===== src/rtl/btb_ctrl.sv =====
// BTB write-side controller.
// After reset or a flush it invalidates every BTB set, one set per cycle. Otherwise it
// accepts resolved branches from EX and queues BTB writes for mispredicted branches only.
// The queue drains one write per cycle, in order. It also keeps a saturating count of
// mispredicts.
module btb_ctrl #(
  parameter int unsigned SET_ADDR_LEN = 12,
  parameter int unsigned TAG_ADDR_LEN = 1,
  parameter int unsigned FIFO_DEPTH   = 4
) (
  input  logic                    clk,
  input  logic                    rst,
  input  logic                    upd_valid,
  input  logic [31:0]             upd_pc,
  input  logic [31:0]             upd_target,
  input  logic                    upd_taken,
  input  logic                    upd_pred_take,
  output logic                    upd_ready,
  input  logic                    flush_req,
  output logic                    busy,
  output logic                    wr_en,
  output logic [SET_ADDR_LEN-1:0] wr_set,
  output logic [TAG_ADDR_LEN-1:0] wr_tag,
  output logic [31:0]             wr_target,
  output logic                    wr_valid,
  output logic [15:0]             mispred_cnt
);

  localparam int unsigned PtrW = $clog2(FIFO_DEPTH);
  localparam logic [SET_ADDR_LEN-1:0] LastSet = '1;

  typedef enum logic [0:0] {StClear, StRun} state_e;

  state_e                  state_q, state_d;
  logic [SET_ADDR_LEN-1:0] clr_idx_q, clr_idx_d;
  logic [PtrW:0]           wptr_q, wptr_d, rptr_q, rptr_d;
  logic [15:0]             cnt_q, cnt_d;

  logic [SET_ADDR_LEN-1:0] fifo_set_q    [FIFO_DEPTH];
  logic [TAG_ADDR_LEN-1:0] fifo_tag_q    [FIFO_DEPTH];
  logic [31:0]             fifo_target_q [FIFO_DEPTH];
  logic                    fifo_valid_q  [FIFO_DEPTH];

  logic                    fifo_full, fifo_empty;
  logic                    accept, mispred, enq, deq;
  logic [SET_ADDR_LEN-1:0] upd_set;
  logic [TAG_ADDR_LEN-1:0] upd_tag;
  logic [PtrW-1:0]         head_idx;

  assign upd_set  = upd_pc[SET_ADDR_LEN+1:2];
  assign upd_tag  = upd_pc[TAG_ADDR_LEN+SET_ADDR_LEN+1:SET_ADDR_LEN+2];
  assign head_idx = rptr_q[PtrW-1:0];

  // The PC bits above the tag and the byte-offset bits take no part in set/tag.
  if (TAG_ADDR_LEN + SET_ADDR_LEN + 2 < 32) begin : g_pc_hi
    logic unused_pc_hi;
    assign unused_pc_hi = ^upd_pc[31:TAG_ADDR_LEN+SET_ADDR_LEN+2];
  end
  logic unused_pc_lo;
  assign unused_pc_lo = ^upd_pc[1:0];

  // The extra pointer bit tells a full queue apart from an empty one.
  assign fifo_empty = (wptr_q == rptr_q);
  assign fifo_full  = (wptr_q[PtrW] != rptr_q[PtrW]) &&
                      (wptr_q[PtrW-1:0] == rptr_q[PtrW-1:0]);

  assign accept      = upd_valid & upd_ready;
  assign mispred     = upd_taken ^ upd_pred_take;
  assign deq         = !rst && (state_q == StRun) && !fifo_empty;
  assign mispred_cnt = cnt_q;

  // Outputs: forced idle while in reset; clear writes in CLEAR; queue head in RUN.
  always_comb begin
    busy      = 1'b0;
    upd_ready = 1'b0;
    wr_en     = 1'b0;
    wr_set    = '0;
    wr_tag    = '0;
    wr_target = '0;
    wr_valid  = 1'b0;
    if (rst) begin
      busy = 1'b1;
    end else if (state_q == StClear) begin
      busy   = 1'b1;
      wr_en  = 1'b1;
      wr_set = clr_idx_q;
    end else begin
      upd_ready = !fifo_full;
      if (!fifo_empty) begin
        wr_en     = 1'b1;
        wr_set    = fifo_set_q[head_idx];
        wr_tag    = fifo_tag_q[head_idx];
        wr_target = fifo_target_q[head_idx];
        wr_valid  = fifo_valid_q[head_idx];
      end
    end
  end

  // Next state: clear sweep, queue pointers and the saturating mispredict counter.
  always_comb begin
    state_d   = state_q;
    clr_idx_d = clr_idx_q;
    wptr_d    = wptr_q;
    rptr_d    = rptr_q;
    cnt_d     = cnt_q;
    enq       = 1'b0;

    // A mispredict accepted in a flush cycle still counts, even though its write is dropped.
    if (accept && mispred && (cnt_q != 16'hFFFF)) cnt_d = cnt_q + 16'd1;

    unique case (state_q)
      StClear: begin
        // A flush request here is ignored; the sweep runs to the last set.
        clr_idx_d = clr_idx_q + 1'b1;
        if (clr_idx_q == LastSet) state_d = StRun;
      end
      StRun: begin
        if (flush_req) begin
          state_d   = StClear;
          clr_idx_d = '0;
          rptr_d    = wptr_q;
        end else begin
          enq = accept && mispred;
          if (enq) wptr_d = wptr_q + 1'b1;
          if (deq) rptr_d = rptr_q + 1'b1;
        end
      end
      default: state_d = StClear;
    endcase
  end

  // State register with synchronous reset.
  always_ff @(posedge clk) begin
    if (rst) begin
      state_q   <= StClear;
      clr_idx_q <= '0;
      wptr_q    <= '0;
      rptr_q    <= '0;
      cnt_q     <= '0;
    end else begin
      state_q   <= state_d;
      clr_idx_q <= clr_idx_d;
      wptr_q    <= wptr_d;
      rptr_q    <= rptr_d;
      cnt_q     <= cnt_d;
    end
  end

  // Queue storage. Entries need no reset because the pointers decide validity.
  // A taken branch installs its target; a not-taken branch writes an invalid entry.
  always_ff @(posedge clk) begin
    if (enq) begin
      fifo_set_q[wptr_q[PtrW-1:0]]    <= upd_set;
      fifo_tag_q[wptr_q[PtrW-1:0]]    <= upd_tag;
      fifo_target_q[wptr_q[PtrW-1:0]] <= upd_taken ? upd_target : 32'd0;
      fifo_valid_q[wptr_q[PtrW-1:0]]  <= upd_taken;
    end
  end

endmodule


===== config.mk =====
export PLATFORM = ihp-sg13g2
export DESIGN_NAME = btb_ctrl
export DESIGN_NICKNAME = d
export VERILOG_FILES = /design/src/rtl/btb_ctrl.sv
export SDC_FILE = /design/constraint.sdc
export NUM_CORES = 1
export LEC_CHECK = 0
export BUFFER_PORTS_ARGS = -buffer_cell sg13g2_buf_4
export CAP_MARGIN = 20
export CORE_MARGIN = 30
export CORE_UTILIZATION = 56
export DETAILED_ROUTE_END_ITERATION = 6
export PLACE_DENSITY = 0.8
export REMOVE_ABC_BUFFERS = 1
export SLEW_MARGIN = 15
export SYNTH_ARGS = -nofsm -noshare
export SYNTH_HDL_FRONTEND = slang
export SYNTH_SLANG_ARGS = --single-unit

===== constraint.sdc =====
create_clock -name clk -period 1.9 [get_ports clk]
set_input_delay 0.38 -clock clk [delete_from_list [all_inputs] [get_ports clk]]
set_output_delay 0.38 -clock clk [all_outputs]
set_load 0.02 [all_outputs]

==> out/qor.csv, run 1 <==
metric,value,unit
Max H-tree Level,2,
Netlist cell types,33,
DIE WIDTH,245,µm
reg2reg end,fifo_target_q[3][9],
antenna violations before repair,0,
final setup vio count,0,
via count,7547,
WP data required,1.52,ns
Synth top area share,0.565,
Least-Margin Pin Slew,0.437,ns
FP Rows,48,
largest family of logic cells by synthesized area,multiplexers,
Final Max Slew Viols,0,
post-layout net count,1406,
xor/xnor cell area share of the yosys netlist,0.00833,
core area,33400,µm²
fmax,0.565,GHz
die area,60000,µm²
top post-synthesis cells by area,"dfrbpq_1, mux4_1, nand2_1, o21ai_1, mux2_1",
antenna cells,0,
first-pass GRT wire length,54300,µm
Hold EP,fifo_target_q[3][1],
Pwr Total,10.2,mW
Worst Skew,0.0108,ns
leakage,752,nW
CP Capture Type,output pin,
Sequential Area,10800,µm²
io pins,135,
Syn-to-layout area delta,25.4,%
# hold bufs at CTS,0,
ys flop type,dfrbpq_1,
number of max-cap violations,0,
Yosys reg bits,221,
Tapcell Cnt,0,
Clock Sinks,221,
Compound-Gate Fraction of Synth Area,0.0830,
r2r worst-path depth,8,
hold slack,0.279,ns
CP startpoint kind,flip-flop,
CP Max Fanout,8,
max-fanout violation count,0,
Worst Hold Class,reg2reg,
TritonCTS clock tree,done,
via-per-instance ratio,5.65,
clock latency on the worst-skew pair,0.30,ns
Starting Density,0.573,
R2R Setup Slk,0.20,ns
Root Driver,buf_8,
"area leader, netlist",dfrbpq_1,
Slew headroom,0.826,
largest net degree at the start of global routing,9,
crit path time final,1.77,ns
HP Start,fifo_target_q[3][1],
DRC violations left,0,
kind of critical path,reg2out,
HPWL after detailed placement,27600,µm
multiplexer share of the synthesized area,0.156,
"Reg clk slew, reported paths",0.03,ns
mean area per synthesized cell,20.5,µm²
crit path from,wptr_q[1],
number of global-route vias before repair,7926,
DR iter-0 viols,286,
Die Span Y,245,µm
deepest clock path buffer count,3,
Total GRT Usage,0.0756,
GP Congestion,0.527,
sequential share of the synthesized area,0.565,
peak supply drop,10300,µV
Post-Syn Area,19200,µm²
simple-gate share of the synthesized area,0.137,
Routed Antenna Nets,0,
cells after synthesis,934,
DRT Pass-1 Iters,5,
status,"finished, final reports clean",
setup TNS,0,ns
total gr overflow,0,
Final Hold Viols,0,
final period utilization,0.932,
Post-Route WL,35400,µm
WP data arrival,1.39,ns
fillers,1444,
Power Density,424,nW/µm²
hold depth,2,
Wirelength per Cell,26.5,µm
port bufs,115,
Worst R2R Start,wptr_q[1],
total CTS buffers,33,
Multi-input gate area,7370,µm²
fraction of layout cells with a size suffix above 1,0.143,
YS warnings,1,
## metal layers
layer / global-route usage / routed length [µm] / up-vias
Metal5: 0 / 24 / -
Metal1: - / - / 4064
Metal3: 0.121 / 15500 / 86
Metal4: 0 / 424 / 3
Metal2: 0.188 / 19400 / 3394
## flip-flops by register name (all words and copies together) (netlist names), named ones only
register	cells
mispred_cnt	16
state_q	1
fifo_valid_q	4
wptr_q	3
fifo_set_q	48
clr_idx_q	12
fifo_tag_q	4
fifo_target_q	128
rptr_q	3
## through the flow
stage | instances | setup WS, ns | cell area [µm²] | util
CTS | 1329 | 0.0132 | 24000 | 0.717
finish | 1335 | 0.129 | 24000 | 0.719
global route | 1335 | -0.00146 | 24000 | 0.719
detailed placement | 1295 | 0.144 | 22600 | 0.675
global placement | 1295 | 0.145 | 22600 | 0.675
floorplan | 1074 | -0.903 | 19900 | -
## what timing repair did
action | in CTS | in global routing
resized for setup | 6 | 6
pin swaps | 0 | 3
setup buffers | 0 | 6
setup endpoints to repair | 29 | 37
## synthesized netlist by cell type, types with 2 or more instances
library cell  instances
dfrbpq_1            221
nand2_1             176
o21ai_1             139
mux2_1               68
mux4_1               46
and2_1               35
buf_2                32
buf_1                29
nor2_1               24
inv_1                21
nand3_1              17
a21oi_1              16
a22oi_1              12
buf_4                10
nor3_1               10
buf_8                 9
nand4_1               9
nor2b_1               9
xnor2_1               8
and3_1                6
nand3b_1              5
nor4_1                5
or2_1                 5
nand2b_1              4
nor4_2                3
or3_1                 3
xor2_1                3
a21o_1                2
a221oi_1              2
and4_1                2
## worst max-delay path, stage by stage, from the launching register on
cell and delay, ns:
dfrbpq_1 0.21, xnor2_1 0.15, and3_2 0.13, nor2_1 0.08, buf_2 0.12, buf_8 0.10, buf_4 0.10, and2_1 0.09
buf_4 0.10
## power breakdown
part	internal (mW)	switching, mW	total (mW)
Clock	2.36	1.29	3.65
Combinational	0.0797	0.133	0.213
Sequential	6.33	0.00889	6.34
Total	8.77	1.43	10.2
## layout make-up
cell class / instances / area share
Sequential cell: 221 / 0.451
Multi-Input combinational cell: 611 / 0.306
Timing Repair Buffer: 227 / 0.113
Tie cell: 221 / 0.0667
Clock buffer: 34 / 0.0587
Inverter: 21 / 0.00475
## cells in the final DEF (no fill, tap or decap), types with 10 or more instances in the layout
cell	count
buf_1	80
a21oi_1	16
nor3_1	10
buf_8	15
nand3_1	17
mux4_1	46
buf_4	123
buf_2	15
buf_16	28
o21ai_1	139
dfrbpq_1	216
and2_1	35
inv_1	21
tiehi	221
mux2_1	68
a22oi_1	12
nand2_1	176
nor2_1	24
## cells by family (layout without fill, tap and decap cells)
family / after synthesis / after routing
simple gates: 315 / 315
flops: 221 / 221
compound gates: 171 / 171
mux: 114 / 114
buf+inv: 101 / 282
xor+xnor: 11 / 11
other cells: 1 / 221
## worst max-delay path by stage
stage	endpoint	slack, ns	cells past startpoint
finish	wr_target[3]	0.13	8
global route	wr_target[3]	-0.001	8
CTS	wr_set[4]	0.01	8
detailed placement	wr_target[10]	0.14	8
global placement	wr_set[2]	0.15	9
floorplan	fifo_target_q[1][0]	-0.90	4
(Power assumes the default switching activity.)
==> inputs of run 2 (changes only) <==
==> constraint.sdc (replaced) <==
create_clock -name clk -period 1.9 [get_ports clk]
set_input_delay 0.57 -clock clk [delete_from_list [all_inputs] [get_ports clk]]
set_output_delay 0.57 -clock clk [all_outputs]
set_load 0.02 [all_outputs]
==> out/qor.csv, run 2 (synthesis gave the netlist of run 1 again) <==
metric,value,unit,change
"delay-heaviest family, CP",buffers and inverters,,
Wirelength per Cell,27.2,µm,+2.5%
max-fanout violation count,0,,unchanged
via count,7763,,+2.9%
CP Capture Type,output pin,,
via-per-instance ratio,5.70,,+0.90%
port bufs,115,,unchanged
Root Driver,buf_8,,
HPWL after detailed placement,27700,µm,+0.43%
Max H-tree Level,2,,unchanged
antenna violations before repair,0,,unchanged
Tapcell Cnt,0,,unchanged
most frequent cells in the layout,"tiehi, dfrbpq_1, nand2_1",,
CP Max Fanout,8,,unchanged
Critical path buffers and inverters,4,,unchanged
Final Max Slew Viols,0,,unchanged
final period utilization,0.990,,+0.0583
leakage,737,nW,-2.1%
status,"finished, final reports clean",,
WP data required,1.33,ns,-0.19 ns
Die Span Y,245,µm,unchanged
largest net degree at the start of global routing,9,,unchanged
unrepaired setup endpoints after global routing,yes,,
kind of critical path,reg2out,,
number of max-cap violations,0,,unchanged
DRC violations left,0,,unchanged
R2R Setup Slk,0.33,ns,+0.13 ns
dpl ws,-0.0629,ns,-0.207 ns
worst setup margin,0.0183,ns,-0.111 ns
Routed Antenna Nets,0,,unchanged
Syn-to-layout area delta,29.3,%,
fmax,0.531,GHz,-5.9%
crit path time final,1.88,ns,+0.111 ns
crit-path cells,"xnor2_1, and3_2, nor2_2, buf_8, buf_16, a22oi_1, inv_1, buf_4",,
DIE WIDTH,245,µm,unchanged
die area,60000,µm²,unchanged
number of global-route vias before repair,8200,,+3.5%
fraction of layout cells with a size suffix above 1,0.162,,+0.0186
first-pass GRT wire length,55400,µm,+2.0%
Clock Sinks,221,,unchanged
DR iter-0 viols,376,,+31%
"most common cell after layout, fill and taps aside",tiehi,,
io pins,135,,unchanged
antenna cells,0,,unchanged
Least-Margin Pin Slew,0.327,ns,-0.110 ns
TritonCTS clock tree,done,,
Starting Density,0.573,,unchanged
FP Rows,48,,unchanged
"Slowest-stage cell, CP",dfrbpq_2,,
Worst Hold Class,reg2reg,,
Total GRT Usage,0.0772,,+0.00155
Power Density,412,nW/µm²,-3.0%
Worst Skew,0.0119,ns,+0.00111 ns
CP startpoint kind,flip-flop,,
post-layout net count,1432,,+1.8%
Pwr Total,10.2,mW,about the same
total CTS buffers,33,,unchanged
setup TNS,0,ns,unchanged
CP peak stage delay,0.20,ns,about the same
WP data arrival,1.31,ns,-0.08 ns
Post-Route WL,37000,µm,+4.5%
final setup vio count,0,,unchanged
"Reg clk slew, reported paths",0.03,ns,about the same
deepest clock path buffer count,3,,unchanged
core area,33400,µm²,unchanged
DRT Pass-1 Iters,5,,unchanged
hold slack,0.280,ns,+0.00164 ns
Slew headroom,0.870,,+0.0440
GP Congestion,0.520,,-1.3%
total gr overflow,0,,unchanged
Final Hold Viols,0,,unchanged
peak supply drop,11300,µV,+9.4%
clock latency on the worst-skew pair,0.30,ns,about the same
max reg flops,128,,unchanged
==> run 2: changes by cell type in the layout (fill, tap and decap cells not counted) <==
cell	previous run	this run
buf_16	28	32
and2_2	0	4
dfrbpq_2	5	8
nor2_1	24	23
nand2_1	176	175
and2_1	35	31
buf_8	15	46
buf_1	80	86
buf_4	123	104
nor2_2	0	1
buf_2	15	19
dfrbpq_1	216	213
nand2_2	0	1
==> run 2: what timing repair did <==
action / CTS / global route
pin swaps: 3 / 9
hold endpoints to repair: 0 / 0
setup buffers: 3 / 17
gates resized for setup: 13 / 47
setup endpoints to repair: 46 / 46
cloned: 0 / 0
hold buffers: 0 / 0
==> run 2: cell type report <==
cell class / count / area, µm²
Clock buffer: 34 / 1410
Multi-Input combinational cell: 611 / 7380
Sequential cell: 221 / 10800
Timing Repair Buffer: 253 / 3430
Fill cell: 1367 / 8660
Tie cell: 221 / 1600
Inverter: 21 / 114
==> run 2: power breakdown <==
part | total [mW] | internal, mW | switching (mW)
Clock | 3.64 | 2.36 | 1.28
Combinational | 0.221 | 0.0839 | 0.136
Sequential | 6.34 | 6.33 | 0.00926
Total | 10.2 | 8.77 | 1.43
==> run 2: final timing paths <==
kind	start	to	depth (start not counted)
min reg2reg	fifo_target_q[3][25]	fifo_target_q[3][25]	2
min	fifo_target_q[3][25]	fifo_target_q[3][25]	2
max	rptr_q[2]	wr_set[2]	8
max reg2reg	wptr_q[2]	fifo_target_q[3][22]	9
==> run 2: layer usage <==
metal   wire length (µm)  global-route usage  share of wire
Metal5                 0                   0              0
Metal4               932             0.00177          0.025
Metal3             15800               0.122           0.43
Metal2             20200               0.193           0.55
==> run 2: worst reg2reg max path, stage by stage, from the launching register on <==
cell and delay [ns]:
dfrbpq_2 0.20, buf_1 0.11, xor2_1 0.16, and3_1 0.27, or4_1 0.17, buf_8 0.10
buf_2 0.12, buf_1 0.15, nand2_1 0.09, o21ai_1 0.05
==> run 2: metrics by stage <==
| stage | util | instances | area (µm²) |
|---|---|---|---|
| 6_report | 0.741 | 1361 | 24800 |
| 5_1_grt | 0.741 | 1361 | 24800 |
| 4_1_cts | 0.726 | 1344 | 24300 |
| 3_5_place_dp | 0.681 | 1307 | 22800 |
| 3_3_place_gp | 0.681 | 1307 | 22800 |
| 2_1_floorplan | - | 1074 | 19900 |
